===== config.mk =====
export PLATFORM = asap7
export DESIGN_NAME = spi_rx_slave_flat
export DESIGN_NICKNAME = d
export VERILOG_FILES = /design/src/rtl/spi_rx_slave_if.sv /design/src/rtl/spi_rx_slave.sv /design/src/flat_wrapper.sv
export SDC_FILE = /design/constraint.sdc
export NUM_CORES = 1
export LEC_CHECK = 0
export ABC_AREA = 1
export BUFFER_PORTS_ARGS = -buffer_cell BUFx2_ASAP7_75t_R
export CAP_MARGIN = 10
export CORE_ASPECT_RATIO = 0.8
export CORE_MARGIN = 3
export CORE_UTILIZATION = 54
export CORNER = TC
export CTS_BUF_LIST = BUFx4_ASAP7_75t_R
export CTS_CLUSTER_SIZE = 14
export DETAILED_ROUTE_END_ITERATION = 8
export PLACE_DENSITY = 0.75
export SLEW_MARGIN = 0
export SYNTH_ARGS = -nofsm -noshare
export SYNTH_HDL_FRONTEND = slang
export SYNTH_SLANG_ARGS = --single-unit

===== constraint.sdc =====
# times in ps, capacitances in fF
create_clock -name clk -period 240 [get_ports clk]
set_input_delay 24 -clock clk [delete_from_list [all_inputs] [get_ports clk]]
set_output_delay 24 -clock clk [all_outputs]
set_load 0.5 [all_outputs]

===== src/rtl/spi_rx_slave_if.sv =====
// Bundle of the SPI receive-stage signals between spi_rx_slave and its neighbours.
//   master modport: drives cs/sclk/mosi, rx_ready and clr_err; observes the received word and status
//   slave  modport: the receive stage itself (spi_rx_slave)
interface spi_rx_slave_if #(
    parameter int unsigned DATA_W = 8
);
    logic              cs;
    logic              sclk;
    logic              mosi;
    logic              rx_ready;
    logic              clr_err;
    logic [DATA_W-1:0] rx_data;
    logic              rx_valid;
    logic              busy;
    logic [7:0]        byte_cnt;
    logic              overrun;
    logic              frame_err;

    modport master (
        output cs, sclk, mosi, rx_ready, clr_err,
        input  rx_data, rx_valid, busy, byte_cnt, overrun, frame_err
    );

    modport slave (
        input  cs, sclk, mosi, rx_ready, clr_err,
        output rx_data, rx_valid, busy, byte_cnt, overrun, frame_err
    );
endinterface


===== src/rtl/spi_rx_slave.sv =====
// SPI slave receive stage. Oversamples cs/sclk/mosi with clk, shifts words in MSB first
// and presents each completed word through a one-entry valid/ready output register.
//   clk  : system clock, rising edge
//   rst  : asynchronous active-low reset
//   bus  : spi_rx_slave_if.slave -- cs/sclk/mosi in, rx_ready/clr_err in,
//          rx_data/rx_valid/busy/byte_cnt/overrun/frame_err out (all registered)
module spi_rx_slave #(
    parameter int unsigned DATA_W      = 8,
    parameter bit          SAMPLE_RISE = 1'b1
) (
    input logic           clk,
    input logic           rst,
    spi_rx_slave_if.slave bus
);
    localparam int unsigned CNT_W = $clog2(DATA_W);
    localparam logic [CNT_W-1:0] LAST_BIT = CNT_W'(DATA_W - 1);

    typedef enum logic {
        ST_IDLE  = 1'b0,
        ST_SHIFT = 1'b1
    } state_t;

    state_t state, state_n;

    logic cs_s1, cs_s2, cs_s3;
    logic sclk_s1, sclk_s2, sclk_s3;
    logic mosi_s1, mosi_s2;

    logic [DATA_W-2:0] shift_q, shift_n;
    logic [CNT_W-1:0]  bit_q, bit_n;
    logic [7:0]        byte_q, byte_n;
    logic [DATA_W-1:0] data_q, data_n;
    logic              valid_q, valid_n;
    logic              ovr_q, ovr_n;
    logic              ferr_q, ferr_n;
    logic              busy_q;

    logic              cs_fall, cs_rise, sample_edge;
    logic [DATA_W-1:0] word;

    // Two-flop synchronizers, plus a third stage on cs/sclk for edge detection.
    // Idle levels at reset: cs high, sclk high, mosi low.
    always_ff @(posedge clk or negedge rst) begin
        if (!rst) begin
            cs_s1   <= 1'b1;
            cs_s2   <= 1'b1;
            cs_s3   <= 1'b1;
            sclk_s1 <= 1'b1;
            sclk_s2 <= 1'b1;
            sclk_s3 <= 1'b1;
            mosi_s1 <= 1'b0;
            mosi_s2 <= 1'b0;
        end else begin
            cs_s1   <= bus.cs;
            cs_s2   <= cs_s1;
            cs_s3   <= cs_s2;
            sclk_s1 <= bus.sclk;
            sclk_s2 <= sclk_s1;
            sclk_s3 <= sclk_s2;
            mosi_s1 <= bus.mosi;
            mosi_s2 <= mosi_s1;
        end
    end

    assign cs_fall     = ~cs_s2 & cs_s3;
    assign cs_rise     = cs_s2 & ~cs_s3;
    assign sample_edge = SAMPLE_RISE ? (sclk_s2 & ~sclk_s3) : (~sclk_s2 & sclk_s3);
    assign word        = {shift_q, mosi_s2};

    // State and datapath registers.
    always_ff @(posedge clk or negedge rst) begin
        if (!rst) begin
            state   <= ST_IDLE;
            shift_q <= '0;
            bit_q   <= '0;
            byte_q  <= '0;
            data_q  <= '0;
            valid_q <= 1'b0;
            ovr_q   <= 1'b0;
            ferr_q  <= 1'b0;
            busy_q  <= 1'b0;
        end else begin
            state   <= state_n;
            shift_q <= shift_n;
            bit_q   <= bit_n;
            byte_q  <= byte_n;
            data_q  <= data_n;
            valid_q <= valid_n;
            ovr_q   <= ovr_n;
            ferr_q  <= ferr_n;
            busy_q  <= (state_n == ST_SHIFT);
        end
    end

    // Next-state and datapath update. Error clears are applied before set events so a set wins.
    always_comb begin
        state_n = state;
        shift_n = shift_q;
        bit_n   = bit_q;
        byte_n  = byte_q;
        data_n  = data_q;
        valid_n = valid_q;
        ovr_n   = ovr_q;
        ferr_n  = ferr_q;

        if (valid_q && bus.rx_ready) begin
            valid_n = 1'b0;
        end
        if (bus.clr_err) begin
            ovr_n  = 1'b0;
            ferr_n = 1'b0;
        end

        case (state)
            ST_IDLE: begin
                if (cs_fall) begin
                    bit_n   = '0;
                    byte_n  = '0;
                    state_n = ST_SHIFT;
                end
            end
            ST_SHIFT: begin
                // cs deassertion takes priority over a coincident sample edge
                if (cs_rise) begin
                    if (bit_q != '0) begin
                        ferr_n = 1'b1;
                    end
                    bit_n   = '0;
                    state_n = ST_IDLE;
                end else if (sample_edge) begin
                    shift_n = word[DATA_W-2:0];
                    if (bit_q == LAST_BIT) begin
                        bit_n = '0;
                        // Load when empty or when the held word is consumed this cycle; else drop.
                        if (!valid_q || bus.rx_ready) begin
                            data_n  = word;
                            valid_n = 1'b1;
                        end else begin
                            ovr_n = 1'b1;
                        end
                        if (byte_q != 8'hFF) begin
                            byte_n = byte_q + 8'd1;
                        end
                    end else begin
                        bit_n = bit_q + CNT_W'(1);
                    end
                end
            end
            default: state_n = ST_IDLE;
        endcase
    end

    assign bus.rx_data   = data_q;
    assign bus.rx_valid  = valid_q;
    assign bus.busy      = busy_q;
    assign bus.byte_cnt  = byte_q;
    assign bus.overrun   = ovr_q;
    assign bus.frame_err = ferr_q;
endmodule


===== src/flat_wrapper.sv =====
// flat-port wrapper written by rule: the top's interface ports become plain ports
module spi_rx_slave_flat 
#(
    parameter int unsigned DATA_W      = 8,
    parameter bit          SAMPLE_RISE = 1'b1
)
  (clk, rst, bus_cs, bus_sclk, bus_mosi, bus_rx_ready, bus_clr_err, bus_rx_data, bus_rx_valid, bus_busy, bus_byte_cnt, bus_overrun, bus_frame_err);
  spi_rx_slave_if #(.DATA_W(DATA_W)) bus_i ();
  input logic clk;
  input logic rst;
  input wire logic [$bits(bus_i.cs)-1:0] bus_cs;
  input wire logic [$bits(bus_i.sclk)-1:0] bus_sclk;
  input wire logic [$bits(bus_i.mosi)-1:0] bus_mosi;
  input wire logic [$bits(bus_i.rx_ready)-1:0] bus_rx_ready;
  input wire logic [$bits(bus_i.clr_err)-1:0] bus_clr_err;
  output wire logic [$bits(bus_i.rx_data)-1:0] bus_rx_data;
  output wire logic [$bits(bus_i.rx_valid)-1:0] bus_rx_valid;
  output wire logic [$bits(bus_i.busy)-1:0] bus_busy;
  output wire logic [$bits(bus_i.byte_cnt)-1:0] bus_byte_cnt;
  output wire logic [$bits(bus_i.overrun)-1:0] bus_overrun;
  output wire logic [$bits(bus_i.frame_err)-1:0] bus_frame_err;
  assign bus_i.cs = bus_cs;
  assign bus_i.sclk = bus_sclk;
  assign bus_i.mosi = bus_mosi;
  assign bus_i.rx_ready = bus_rx_ready;
  assign bus_i.clr_err = bus_clr_err;
  assign bus_rx_data = bus_i.rx_data;
  assign bus_rx_valid = bus_i.rx_valid;
  assign bus_busy = bus_i.busy;
  assign bus_byte_cnt = bus_i.byte_cnt;
  assign bus_overrun = bus_i.overrun;
  assign bus_frame_err = bus_i.frame_err;
  spi_rx_slave #(.DATA_W(DATA_W), .SAMPLE_RISE(SAMPLE_RISE)) u_core (.clk(clk), .rst(rst), .bus(bus_i));
endmodule

Yosys cells after proc, flatten, opt, wreduce, memory -nomap -nowiden
Cells that the tools add are included.
W data, S select, Z words.
{"block": "classes", "n_addsub": 2, "mul": 0, "div_mod_pow": 0, "n_lt_le_gt_ge": 0, "eq_ne": 8, "shift": 0, "mux": 30, "bitwise": 8, "n_reduce_logical": 8}
{"operator": "$mux W8", "n": 5}
{"operator": "$mux W1", "n": 18}
{"operator": "$pmux W8 S2", "n": 1}
{"operator": "$mux W3", "n": 4}
{"operator": "$reduce_and A5 Y1", "n": 2}
{"operator": "$add A8 B1 Y8 const B", "n": 1}
{"operator": "$ne A2 B2 Y1 const B", "n": 4}
{"operator": "$ne A8 B8 Y1 const B", "n": 1}
{"operator": "$pmux W3 S2", "n": 1}
{"operator": "$not A1 Y1", "n": 5}
{"operator": "$add A3 B1 Y3 const B", "n": 1}
{"operator": "$and A1 B1 Y1", "n": 3}
{"operator": "$eq A3 B3 Y1 const B", "n": 1}
{"operator": "$ne A3 B3 Y1 const B", "n": 1}
{"operator": "$reduce_and A3 Y1", "n": 1}
{"operator": "$reduce_bool A3 Y1", "n": 1}
{"operator": "$ne A2 B1 Y1 const B", "n": 1}
{"operator": "$pmux W1 S2", "n": 1}
{"operator": "$reduce_and A2 Y1", "n": 1}
{"operator": "$logic_and A1 B1 Y1", "n": 1}
{"operator": "$logic_not A1 Y1", "n": 1}
{"operator": "$logic_or A1 B1 Y1", "n": 1}
{"block": "word_totals", "ff_bits": 38, "latch_bits": 0, "ram_bits": 0, "mem_bits_ro": 0, "input_bits": 7, "output_inout_bits": 20, "n_memories": 0}

Longest topological paths before layout
Gate-level depths: netlist of the first run.
{"block": "depth", "word_depth": 7, "ltp_mapped": 9, "mapped_depth_nobuf": 8}

Least setup slack after synthesis of the first run
No wires, ideal clock.
{"block": "synth_timing", "path_kind": "register to register", "startpoint": "reg u_core.bit_q[0]", "endpoint": "reg u_core.data_q[3], in the netlist u_core.bus.rx_data[3]", "setup_ps": 28.6, "arrival_time_ps": 222.9, "slack_ps": -11.5, "stages_incl_launch_ff": 8, "path_cell_list": "DFFASRHQNx1 NOR3x1 INVx1 NOR2x2 NAND2x2 BUFx12f NAND2x2 OAI21x1"}
{"block": "synth_between", "elab_chain_len": 2}
{"element": "from (decl)", "line_no": "spi_rx_slave.sv:30", "source": "logic [CNT_W-1:0] bit_q, bit_n;"}
{"element": "from (signal assigned)", "line_no": "spi_rx_slave.sv:85", "source": "bit_q <= bit_n;"}
{"element": "$eq A3 B3 Y1", "line_no": "spi_rx_slave.sv:132", "source": "if (bit_q == LAST_BIT) begin"}
{"element": "$reduce_and A5 Y1 (no source line)"}
{"element": "to (signal assigned)", "line_no": "spi_rx_slave.sv:87", "source": "data_q <= data_n;"}
{"element": "to (decl)", "line_no": "spi_rx_slave.sv:32", "source": "logic [DATA_W-1:0] data_q, data_n;"}
No other way between the ends.
A chain may end at the register's enable or synchronous reset.

Worst setup path after layout of the first run
{"block": "layout_timing", "startpoint": "reg u_core.byte_q[0], in the netlist u_core.bus.byte_cnt[0]", "endpoint": "out bus_byte_cnt[0]"}
{"element": "from (decl)", "line_no": "spi_rx_slave.sv:31", "source": "logic [7:0] byte_q, byte_n;"}
{"element": "from (signal assigned)", "line_no": "spi_rx_slave.sv:86", "source": "byte_q <= byte_n;"}
{"element": "to (decl)", "line_no": "flat_wrapper.sv:19", "source": "output wire logic [$bits(bus_i.byte_cnt)-1:0] bus_byte_cnt;"}
No word-level cell between the ends.

==> summary.txt, run 1 <==
Detailed routing
  – Via count: 1846
  – M4 wire length: between 40 and 50 um
  – M2 WL: between 150 and 200 um
  – Antenna viol nets, final: 0
  – # DRC: 0
  – M3 wire length: between 200 and 250 um
  – Avg Vias per Cell: 5.32
  – Post-DR wirelength/cell: 1.39 um
  – TritonRoute pass-1 iters: 2
  – Routed WL: 481 um
  – DRT iter0 DRCs: 44

Floorplan
  – Core region area: approximately 50 sq um
  – Die Wd: 14.1 um
  – Io pins: 27
  – Die area: about 180 sq um
  – Die height: ~12 um
  – Initial core utilization: 0.564
  – Site Rows: 23

Power and ir drop
  – Total power: a little under 0.0004 W
  – Worst vdd ir: about 5.4 mV
  – Lkg Pwr: around 29 nW
  – Cell area power density: around 11000 nW/um^2

Hold path
  – Worst hold path cell count: 3
  – Worst Hold Class: primary input to flop

Clock network
  – Clock root buffer: BUFx4
  – Largest buffer count on any clock path: 2
  – CTS buffer count: 5
  – CTS sink count: 38
  – CTS H-tree depth: 2
  – CTS clk-pin slew, worst paths: 23 ps
  – Insertion delay to the later sink of the worst-skew pair: roughly 56 ps
  – TritonCTS clock tree: done

Global route
  – Number of global-route vias before repair: between 1500 and 2000
  – All-Layer GR Usage: 0.0358
  – GRT overflow: 0
  – Largest net degree at the start of global routing: 39
  – Global-route wire length before repair: roughly 810 um

Timing
  – Final Hold Fails: 0
  – Final min period: roughly 230 ps
  – Slew headroom: 0.442
  – Worst Tran Pin Value: 178 ps
  – Final setup viols: 0
  – Pins Over Slew Limit: 0
  – Layout Skew: around 4.2 ps
  – Period utilization: 0.962
  – Max Freq: approximately 4.3 GHz

Run status
  – Status: finished, final reports clean

Synth
  – Mean Syn Cell Area: ~0.14 sq um
  – Yosys reg bits: 38
  – Synth unique cells: 24
  – Yosys warnings: 1
  – Synthesized cell area: between 20 and 30 sq um
  – Post-Syn Instances: about 200
  – Post-synthesis sequential area ratio: 0.511

Setup path
  – Worst-case reg-to-reg path depth: 8
  – Crit path max fanout: 4
  – Worst EP arrival: about 210 ps
  – Crit path launch type: flop
  – Critical path class: flop to output port
  – Endpoint class of the critical path: output port
  – Data required, critical path: 216 ps

Finish
  – Final Cell Area: about 37 sq um
  – Area growth syn-to-layout: 30.9%
  – Commonest non-fill, non-tap cell in the layout: NAND2x1
  – Final #Nets: a little over 300
  – Share of layout cells above drive strength 1: 0.309
  – Filler cell count: about 280
  – Antenna diode count: 0
  – Highest-count cells in the layout ignoring fill and taps: NAND2x1 (40), DFFASRHQNx1 (38), TIEHIx1 (38)

Job
  – MaxCap Viol Count: 0

Placement
  – IO Port Bufs: 26
  – GP Congestion: ~0.52
  – Detailed Place HPWL: approximately 400 um
  – Placed Area: about 35 sq um
==> cell usage after synthesis (all sizes together) <==
| cell type | instances | area share |
|---|---|---|
| AND2 | 2 | 0.0062 |
| AND3 | 1 | 0.0031 |
| AO21 | 12 | 0.037 |
| AO32 | 2 | 0.0083 |
| AOI21 | 8 | 0.033 |
| AOI22 | 1 | 0.0052 |
| BUF | 3 | 0.018 |
| DFFASRHQN | 38 | 0.51 |
| INV | 38 | 0.061 |
| NAND2 | 46 | 0.15 |
| NAND3 | 1 | 0.0057 |
| NOR2 | 18 | 0.060 |
| NOR3 | 2 | 0.011 |
| OA21 | 3 | 0.011 |
| OAI21 | 15 | 0.062 |
| OR2 | 1 | 0.0031 |
| OR3 | 2 | 0.0062 |
| TIEHI | 1 | 0.0016 |
| XOR2 | 1 | 0.0057 |
==> repair_timing <==
| action | CTS | global route |
|---|---|---|
| hold endpoints to repair | 15 | 1 |
| setup buffers | 3 | 1 |
| hold buffers | 8 | 1 |
| pin swaps | 2 | 0 |
| endpoints found under the setup margin | 8 | 15 |
| resized for setup | 0 | 2 |
==> per-layer routing <==
metal,part of all wire,GRT usage,vias up
M7,0,0,-
M6,0,0,0
M5,0.031,0.00935,0
M4,0.098,0.0160,20
M3,0.48,0.0688,89
M2,0.39,0.0800,971
M1,-,-,766
==> final cells by class <==
class | instances | area [sq um] | area share
tap | 46 | 1.34 | 0.0363
inverter | 38 | 1.75 | 0.0474
clock inverter | 1 | 0.0729 | 0.00197
timing repair buffer | 64 | 5.32 | 0.144
tie | 38 | 1.66 | 0.0450
sequential | 38 | 14.4 | 0.390
clock buffer | 7 | 0.714 | 0.0194
multi-input combinational | 115 | 11.6 | 0.316
==> worst max-delay path, stage by stage (launching register included) <==
cell and delay, ps:
DFFASRHQNx1 72, BUFx3 28, INVx1 24, BUFx2 27
==> through the flow <==
stage,TNS (ps),utilization,instances,hold WS (ps),setup slack [ps]
2_1_floorplan,-86.5,-,232,-2.67,-9.50
3_5_place_dp,-29.8,0.699,326,29.6,-7.30
6_report,0,0.739,347,1.73,9.11
5_1_grt,-0.827,0.739,347,0.616,-0.429
3_3_place_gp,-7.51,0.699,326,29.5,-3.64
4_1_cts,0,0.734,345,0.583,2.79
==> sequential cells by signal, summed over array words and instances, names as in the netlist, 3 cells and up <==
signal and count:
u_core.bus.byte_cnt 8, u_core.bus.rx_data 8, u_core.bit_q 3, u_core.shift_q 7
==> worst paths after layout <==
kind                                                to                   start  slack, ps
max in group asynchronous                 u_core.cs_s2                     rst        144
worst max register to register  u_core.bus.byte_cnt[1]  u_core.bus.byte_cnt[5]         10
worst max-delay path                   bus_byte_cnt[0]  u_core.bus.byte_cnt[0]          9
worst min-delay path                    u_core.sclk_s1                bus_sclk          2
worst min register to register          u_core.mosi_s2          u_core.mosi_s1         47
min in group asynchronous        u_core.bus.rx_data[4]                     rst          8
==> cell families (layout without fill, tap and decap cells) <==
family / Yosys count / count (layout) / share of synthesized area
compound gates: 41 / 41 / 0.157
simple gates: 73 / 73 / 0.247
flops: 38 / 38 / 0.511
xor+xnor: 1 / 1 / 0.00569
other cells: 1 / 38 / 0.00155
buf+inv: 41 / 110 / 0.0786
==> power by group <==
part / total (W) / internal, W / switching [W] / leakage, nW
Combinational: 0.0000944 / 0.0000442 / 0.0000502 / 22.5
Clock: 0.000113 / 0.0000540 / 0.0000586 / 0.912
Sequential: 0.000182 / 0.000159 / 0.0000223 / 5.86
Note: power is estimated with default switching activity, not from simulation.
==> run 2, diff against run 1 <==
--- a/config.mk
+++ b/config.mk
@@ -16,6 +16,7 @@
 export CTS_CLUSTER_SIZE = 14
 export DETAILED_ROUTE_END_ITERATION = 8
 export PLACE_DENSITY = 0.75
+export SETUP_SLACK_MARGIN = 15.0
 export SLEW_MARGIN = 0
 export SYNTH_ARGS = -nofsm -noshare
 export SYNTH_HDL_FRONTEND = slang
==> run 2 against run 1 <==
- critical path depth is 4 higher
- sequential power hardly changed
- sequential share of layout area is 1.3 points lower
- critical endpoint is now u_core.bus.rx_data[5]
- largest power group unchanged
- highest routed layer unchanged
==> summary.txt, run 2 (same netlist as run 1, synthesis figures left out) <==
Power and ir drop
  – Worst vdd ir: 5.40 mV
  – Reg power frac: 0.465
  – Comb pwr share: 0.248
  – Sw frac: 0.339
  – Lkg Pwr: roughly 32 nW
  – Clock share of power: 0.287
  – Switching power: between 0.0001 and 0.00015 W
  – Cell area power density: between 10000 and 15000 nW/um^2
  – Pint: between 0.0002 and 0.0003 W

Global route
  – All-Layer GR Usage: 0.0364
  – Number of global-route vias before repair: ~1700
  – Global-route wire length before repair: 825 um
  – GRT overflow: 0
  – Largest net degree at the start of global routing: 39

Setup path
  – Crit path max fanout: 8
  – Worst EP arrival: approximately 260 ps
  – Crit path launch type: flop
  – Critical path class: flop to flop
  – Data required, critical path: between 200 and 300 ps
  – Endpoint class of the critical path: flop

Timing
  – Slew headroom: 0.431
  – Worst hold slack: 1.64 ps
  – Period utilization: 0.944
  – Final Hold Fails: 0
  – Final setup viols: 0
  – Pins Over Slew Limit: 0
  – Max Freq: 4.41 GHz
  – RSZ-0062 raised after global routing: yes
  – Worst Tran Pin Value: around 180 ps
  – Final min period: ~230 ps
  – Layout Skew: about 3.8 ps

Job
  – MaxCap Viol Count: 0

Finish
  – Final #Nets: approximately 310
  – Share of layout cells above drive strength 1: 0.371
  – Highest-count cells in the layout ignoring fill and taps: DFFASRHQNx1 (38), TIEHIx1 (38), BUFx2 (35)
  – Area growth syn-to-layout: 35.5%
  – Final Core Density: 0.765
  – Antenna diode count: 0
  – Final Cell Area: 38.2 sq um

Placement
  – IO Port Bufs: 26
  – Placed Area: around 35 sq um
  – Detailed Place HPWL: between 300 and 400 um
  – GP Congestion: 0.518

Clock network
  – Insertion delay to the later sink of the worst-skew pair: 55 ps
  – Clock root buffer: BUFx4
  – Largest buffer count on any clock path: 2
  – CTS sink count: 38
  – TritonCTS clock tree: done
  – CTS clk-pin slew, worst paths: between 20 and 25 ps
  – CTS H-tree depth: 2
  – CTS buffer count: 5

Hold path
  – Worst Hold Class: primary input to flop

Floorplan
  – Die area: around 180 sq um
  – Io pins: 27
  – Die Wd: 14.1 um
  – Die height: about 12 um
  – Initial core utilization: 0.564
  – Core region area: 50.0 sq um
  – Site Rows: 23

Detailed routing
  – Antenna viol nets, final: 0
  – Routed WL: between 400 and 500 um
  – Post-DR wirelength/cell: between 1 and 1.5 um
  – Via count: about 1900
  – DRT iter0 DRCs: 39
  – Avg Vias per Cell: roughly 5.4
  – # DRC: 0
  – TritonRoute pass-1 iters: 2

Run status
  – Status: finished, final reports clean
## run 2: changes by cell type in the layout (fill, tap and decap cells not counted), sizes merged
cell	before	now
BUF	71	77
## run 2: final cells by class
type	count	area, sq um
well taps	46	1.34
flip-flops and latches	38	14.4
clock buffers	7	0.714
multi-input cells	115	12.3
repair buffers	70	5.85
tie cells	38	1.66
fillers	264	11.8
inverters	38	1.82
clock inverters	1	0.0729
## run 2: worst paths after layout
kind	startpoint	to	slack [ps]	cells after the start
worst max-delay path	u_core.state	u_core.bus.rx_data[5]	13	7
worst min-delay path	bus_sclk	u_core.sclk_s1	2	3
worst max register to register	u_core.state	u_core.bus.rx_data[5]	13	7
worst min register to register	u_core.mosi_s1	u_core.mosi_s2	47	1
max in group asynchronous	rst	u_core.cs_s2	142	2
min in group asynchronous	rst	u_core.bus.rx_data[4]	7	2
## run 2: through the flow
stage / setup slack, ps / power, W / setup TNS [ps] / cells
final: 13.3 / 0.000391 / 0 / 353
after CTS: 9.75 / 0.000392 / 0 / 348
after detailed placement: -7.30 / 0.000275 / -29.8 / 326
after floorplan: -9.50 / 0.000251 / -86.5 / 232
after global placement: -3.64 / 0.000274 / -7.51 / 326
after global routing: 4.67 / 0.000407 / 0 / 353
## run 2: layer usage
layer / track usage / part of all wire / routed length [um]
M2: 0.0808 / 0.39 / 190
M3: 0.0706 / 0.48 / 237
M4: 0.0160 / 0.096 / 47
M5: 0.00935 / 0.031 / 15
M6: 0 / 0 / 0
M7: 0 / 0 / 0
## run 2: critical path, stage by stage (launching register included)
cell and delay, ps:
DFFASRHQNx1 72, AOI21x1 29, NAND2x2 22, NOR2x2 17
NAND2x2 18, BUFx6f 27, NAND2x2 11, OAI21x1 8
## run 2: power groups by stage
| stage | registers, W | logic [W] | clock network (W) |
|---|---|---|---|
| finish | 0.000182 | 0.0000970 | 0.000113 |
| global placement | 0.000185 | 0.0000884 | 0 |
| floorplan | 0.000185 | 0.0000654 | 0 |
| CTS | 0.000182 | 0.0000964 | 0.000114 |
| detailed placement | 0.000186 | 0.0000893 | 0 |
| global route | 0.000184 | 0.000103 | 0.000120 |
## run 2: what timing repair did
| item | in CTS | in global routing |
|---|---|---|
| hold endpoints to repair | 15 | 1 |
| pin swaps | 4 | 18 |
| setup buffers | 6 | 5 |
| setup endpoints to repair | 19 | 22 |
| hold buffers | 8 | 1 |
| resized for setup | 10 | 9 |
==> run 3, diff against run 2 <==
--- a/config.mk
+++ b/config.mk
@@ -16,6 +16,7 @@
 export CTS_CLUSTER_SIZE = 14
 export DETAILED_ROUTE_END_ITERATION = 8
 export PLACE_DENSITY = 0.75
+export RECOVER_POWER = 100
 export SETUP_SLACK_MARGIN = 15.0
 export SLEW_MARGIN = 0
 export SYNTH_ARGS = -nofsm -noshare
==> run 3 against run 2 <==
- flip-flop and latch count did not move
- core utilization down 0.58 points
- largest power group unchanged
- clock-buffer cell count is the same
- global-route usage did not move
- final area shrank 0.76%
- via count unchanged
- setup slack got worse by 1.1 ps
- critical path depth up 2
- wire length down 0.20%
- highest routed layer unchanged
- sequential share of layout area grew 0.29 points
- clock power is essentially flat
- sequential power is essentially flat
==> summary.txt, run 3 (same netlist as run 1, synthesis figures left out) <==
Clock network
  – Largest buffer count on any clock path: 2
  – CTS H-tree depth: 2
  – Insertion delay to the later sink of the worst-skew pair: roughly 55 ps
  – CTS buffer count: 5
  – CTS clk-pin slew, worst paths: approximately 22 ps
  – TritonCTS clock tree: done
  – Clock root buffer: BUFx4
  – CTS sink count: 38

Power and ir drop
  – Lkg Pwr: slightly above 30 nW
  – Cell area power density: between 10000 and 15000 nW/um^2
  – Worst vdd ir: 5.38 mV
  – Total power: slightly below 0.0004 W

Finish
  – Highest-count cells in the layout ignoring fill and taps: BUFx2 (47), DFFASRHQNx1 (38), TIEHIx1 (38)
  – Layout Cells excl Fill: between 300 and 400
  – Final #Nets: around 310
  – Area growth syn-to-layout: 34.5%
  – Antenna diode count: 0
  – Commonest non-fill, non-tap cell in the layout: BUFx2
  – Filler cell count: 277
  – Share of layout cells above drive strength 1: 0.355

Detailed routing
  – Via count: approximately 1900
  – DRT iter0 DRCs: 42
  – Post-DR wirelength/cell: approximately 1.4 um
  – Avg Vias per Cell: between 5 and 6
  – Routed WL: 490 um
  – Antenna viol nets, final: 0
  – TritonRoute pass-1 iters: 2
  – # DRC: 0

Floorplan
  – Core region area: between 40 and 50 sq um
  – Site Rows: 23
  – Die Wd: around 14 um
  – Die height: roughly 12 um
  – Die area: about 180 sq um
  – Initial core utilization: 0.564
  – Io pins: 27

Global route
  – All-Layer GR Usage: 0.0364
  – GRT overflow: 0
  – Largest net degree at the start of global routing: 39
  – Number of global-route vias before repair: 1746
  – Global-route wire length before repair: around 830 um

Setup path
  – CP max stage delay: 57 ps
  – Worst-case reg-to-reg path depth: 9
  – CP delay by family, top: simple AND/OR/NAND/NOR gates
  – Cell Chain, Critical Path: INVx1, NAND2x2, INVx3, NAND2x2, NOR2x2, AOI21x1, BUFx6f, NAND2x1, NAND2x1
  – Reg2reg end: u_core.bus.byte_cnt[1]
  – CP max stage cell: DFFASRHQNx1
  – Buf+Inv Stages, Crit Path: 3
  – Crit path max fanout: 7
  – Data required, critical path: 278 ps
  – Endpoint class of the critical path: flop
  – R2r setup slk: approximately 12 ps
  – Crit path launch type: flop
  – Worst EP arrival: 266 ps
  – Critical path class: flop to flop
  – RR Startpoint: u_core.sclk_s2

Hold path
  – Worst hold path cell count: 3
  – Worst Hold End: u_core.sclk_s1
  – Worst hold start: bus_sclk
  – Worst Hold Class: primary input to flop

Timing
  – Final setup viols: 0
  – Max Freq: ~4.4 GHz
  – Slew headroom: 0.433
  – Final min period: about 230 ps
  – Setup TNS Final: 0 ps
  – Worst Tran Pin Value: ~180 ps
  – RSZ-0062 raised after global routing: yes
  – Layout Skew: around 3.8 ps
  – Period utilization: 0.949
  – Final Hold Fails: 0
  – Pins Over Slew Limit: 0

Job
  – MaxCap Viol Count: 0

Placement
  – Placed Instances: around 330
  – Detailed Place HPWL: 394 um
  – IO Port Bufs: 26
  – GP Congestion: a little over 0.5

Run status
  – Status: finished, final reports clean
-- run 3: cell count changes in the layout (fill, tap and decap cells not counted) --
cell     delta
NAND2x2     -1
BUFx2      +12
INVx2       -4
BUFx3      -12
NAND2x1     +1
INVx1       +4
-- run 3: how the worst max path moves through the flow --
stage                         from                     end  slack [ps]  depth (start not counted)
detailed placement  u_core.sclk_s2  u_core.bus.byte_cnt[0]          -7                          7
global placement    u_core.sclk_s2  u_core.bus.byte_cnt[1]          -4                          8
floorplan             u_core.state   u_core.bus.rx_data[3]          -9                          7
global route        u_core.sclk_s2   u_core.bus.rx_data[5]           3                          9
CTS                   u_core.state   u_core.bus.rx_data[5]          10                          7
finish              u_core.sclk_s2  u_core.bus.byte_cnt[1]          12                          9
-- run 3: area by class of cell --
cell class / count / area, sq um / area share
Clock buffer: 7 / 0.714 / 0.0188
Tap cell: 46 / 1.34 / 0.0354
Clock inverter: 1 / 0.0729 / 0.00192
Tie cell: 38 / 1.66 / 0.0438
Multi-Input combinational cell: 115 / 12.3 / 0.324
Timing Repair Buffer: 70 / 5.67 / 0.150
Inverter: 38 / 1.76 / 0.0465
Sequential cell: 38 / 14.4 / 0.380
-- run 3: worst reg2reg max path: stages, from the launching register on --
cell         delay (ps)
DFFASRHQNx1          57
INVx1                18
NAND2x2              18
INVx3                14
NAND2x2              18
NOR2x2               18
AOI21x1              17
BUFx6f               27
NAND2x1              14
NAND2x1              12
-- run 3: metrics by stage --
step	cell area, sq um	utilization	worst slack (ps)	hold WS (ps)
finish	37.9	0.759	12.2	1.63
global route	37.9	0.759	2.88	0.616
CTS	37.4	0.749	9.75	0.583
detailed placement	34.9	0.699	-7.30	29.6
global placement	34.9	0.699	-3.64	29.5
floorplan	29.9	-	-9.50	-2.67
-- run 3: timing repair --
item / 4_1_cts / 5_1_grt
hold endpoints to repair: 15 / 1
hold buffers: 8 / 1
pin swaps: 4 / 18
gates resized for setup: 10 / 9
endpoints found under the setup margin: 19 / 22
setup buffers: 6 / 5
-- run 3: power breakdown --
part	total, W	internal (W)	leakage, nW	switching (W)
registers	0.000182	0.000159	5.86	0.0000223
logic	0.0000948	0.0000435	23.9	0.0000513
clock network	0.000113	0.0000540	0.912	0.0000586
-- run 3: layer usage --
layer	track usage	wire length, um
M7	0	0
M5	0.00935	15
M2	0.0808	190
M4	0.0160	47
M6	0	0
M3	0.0706	237
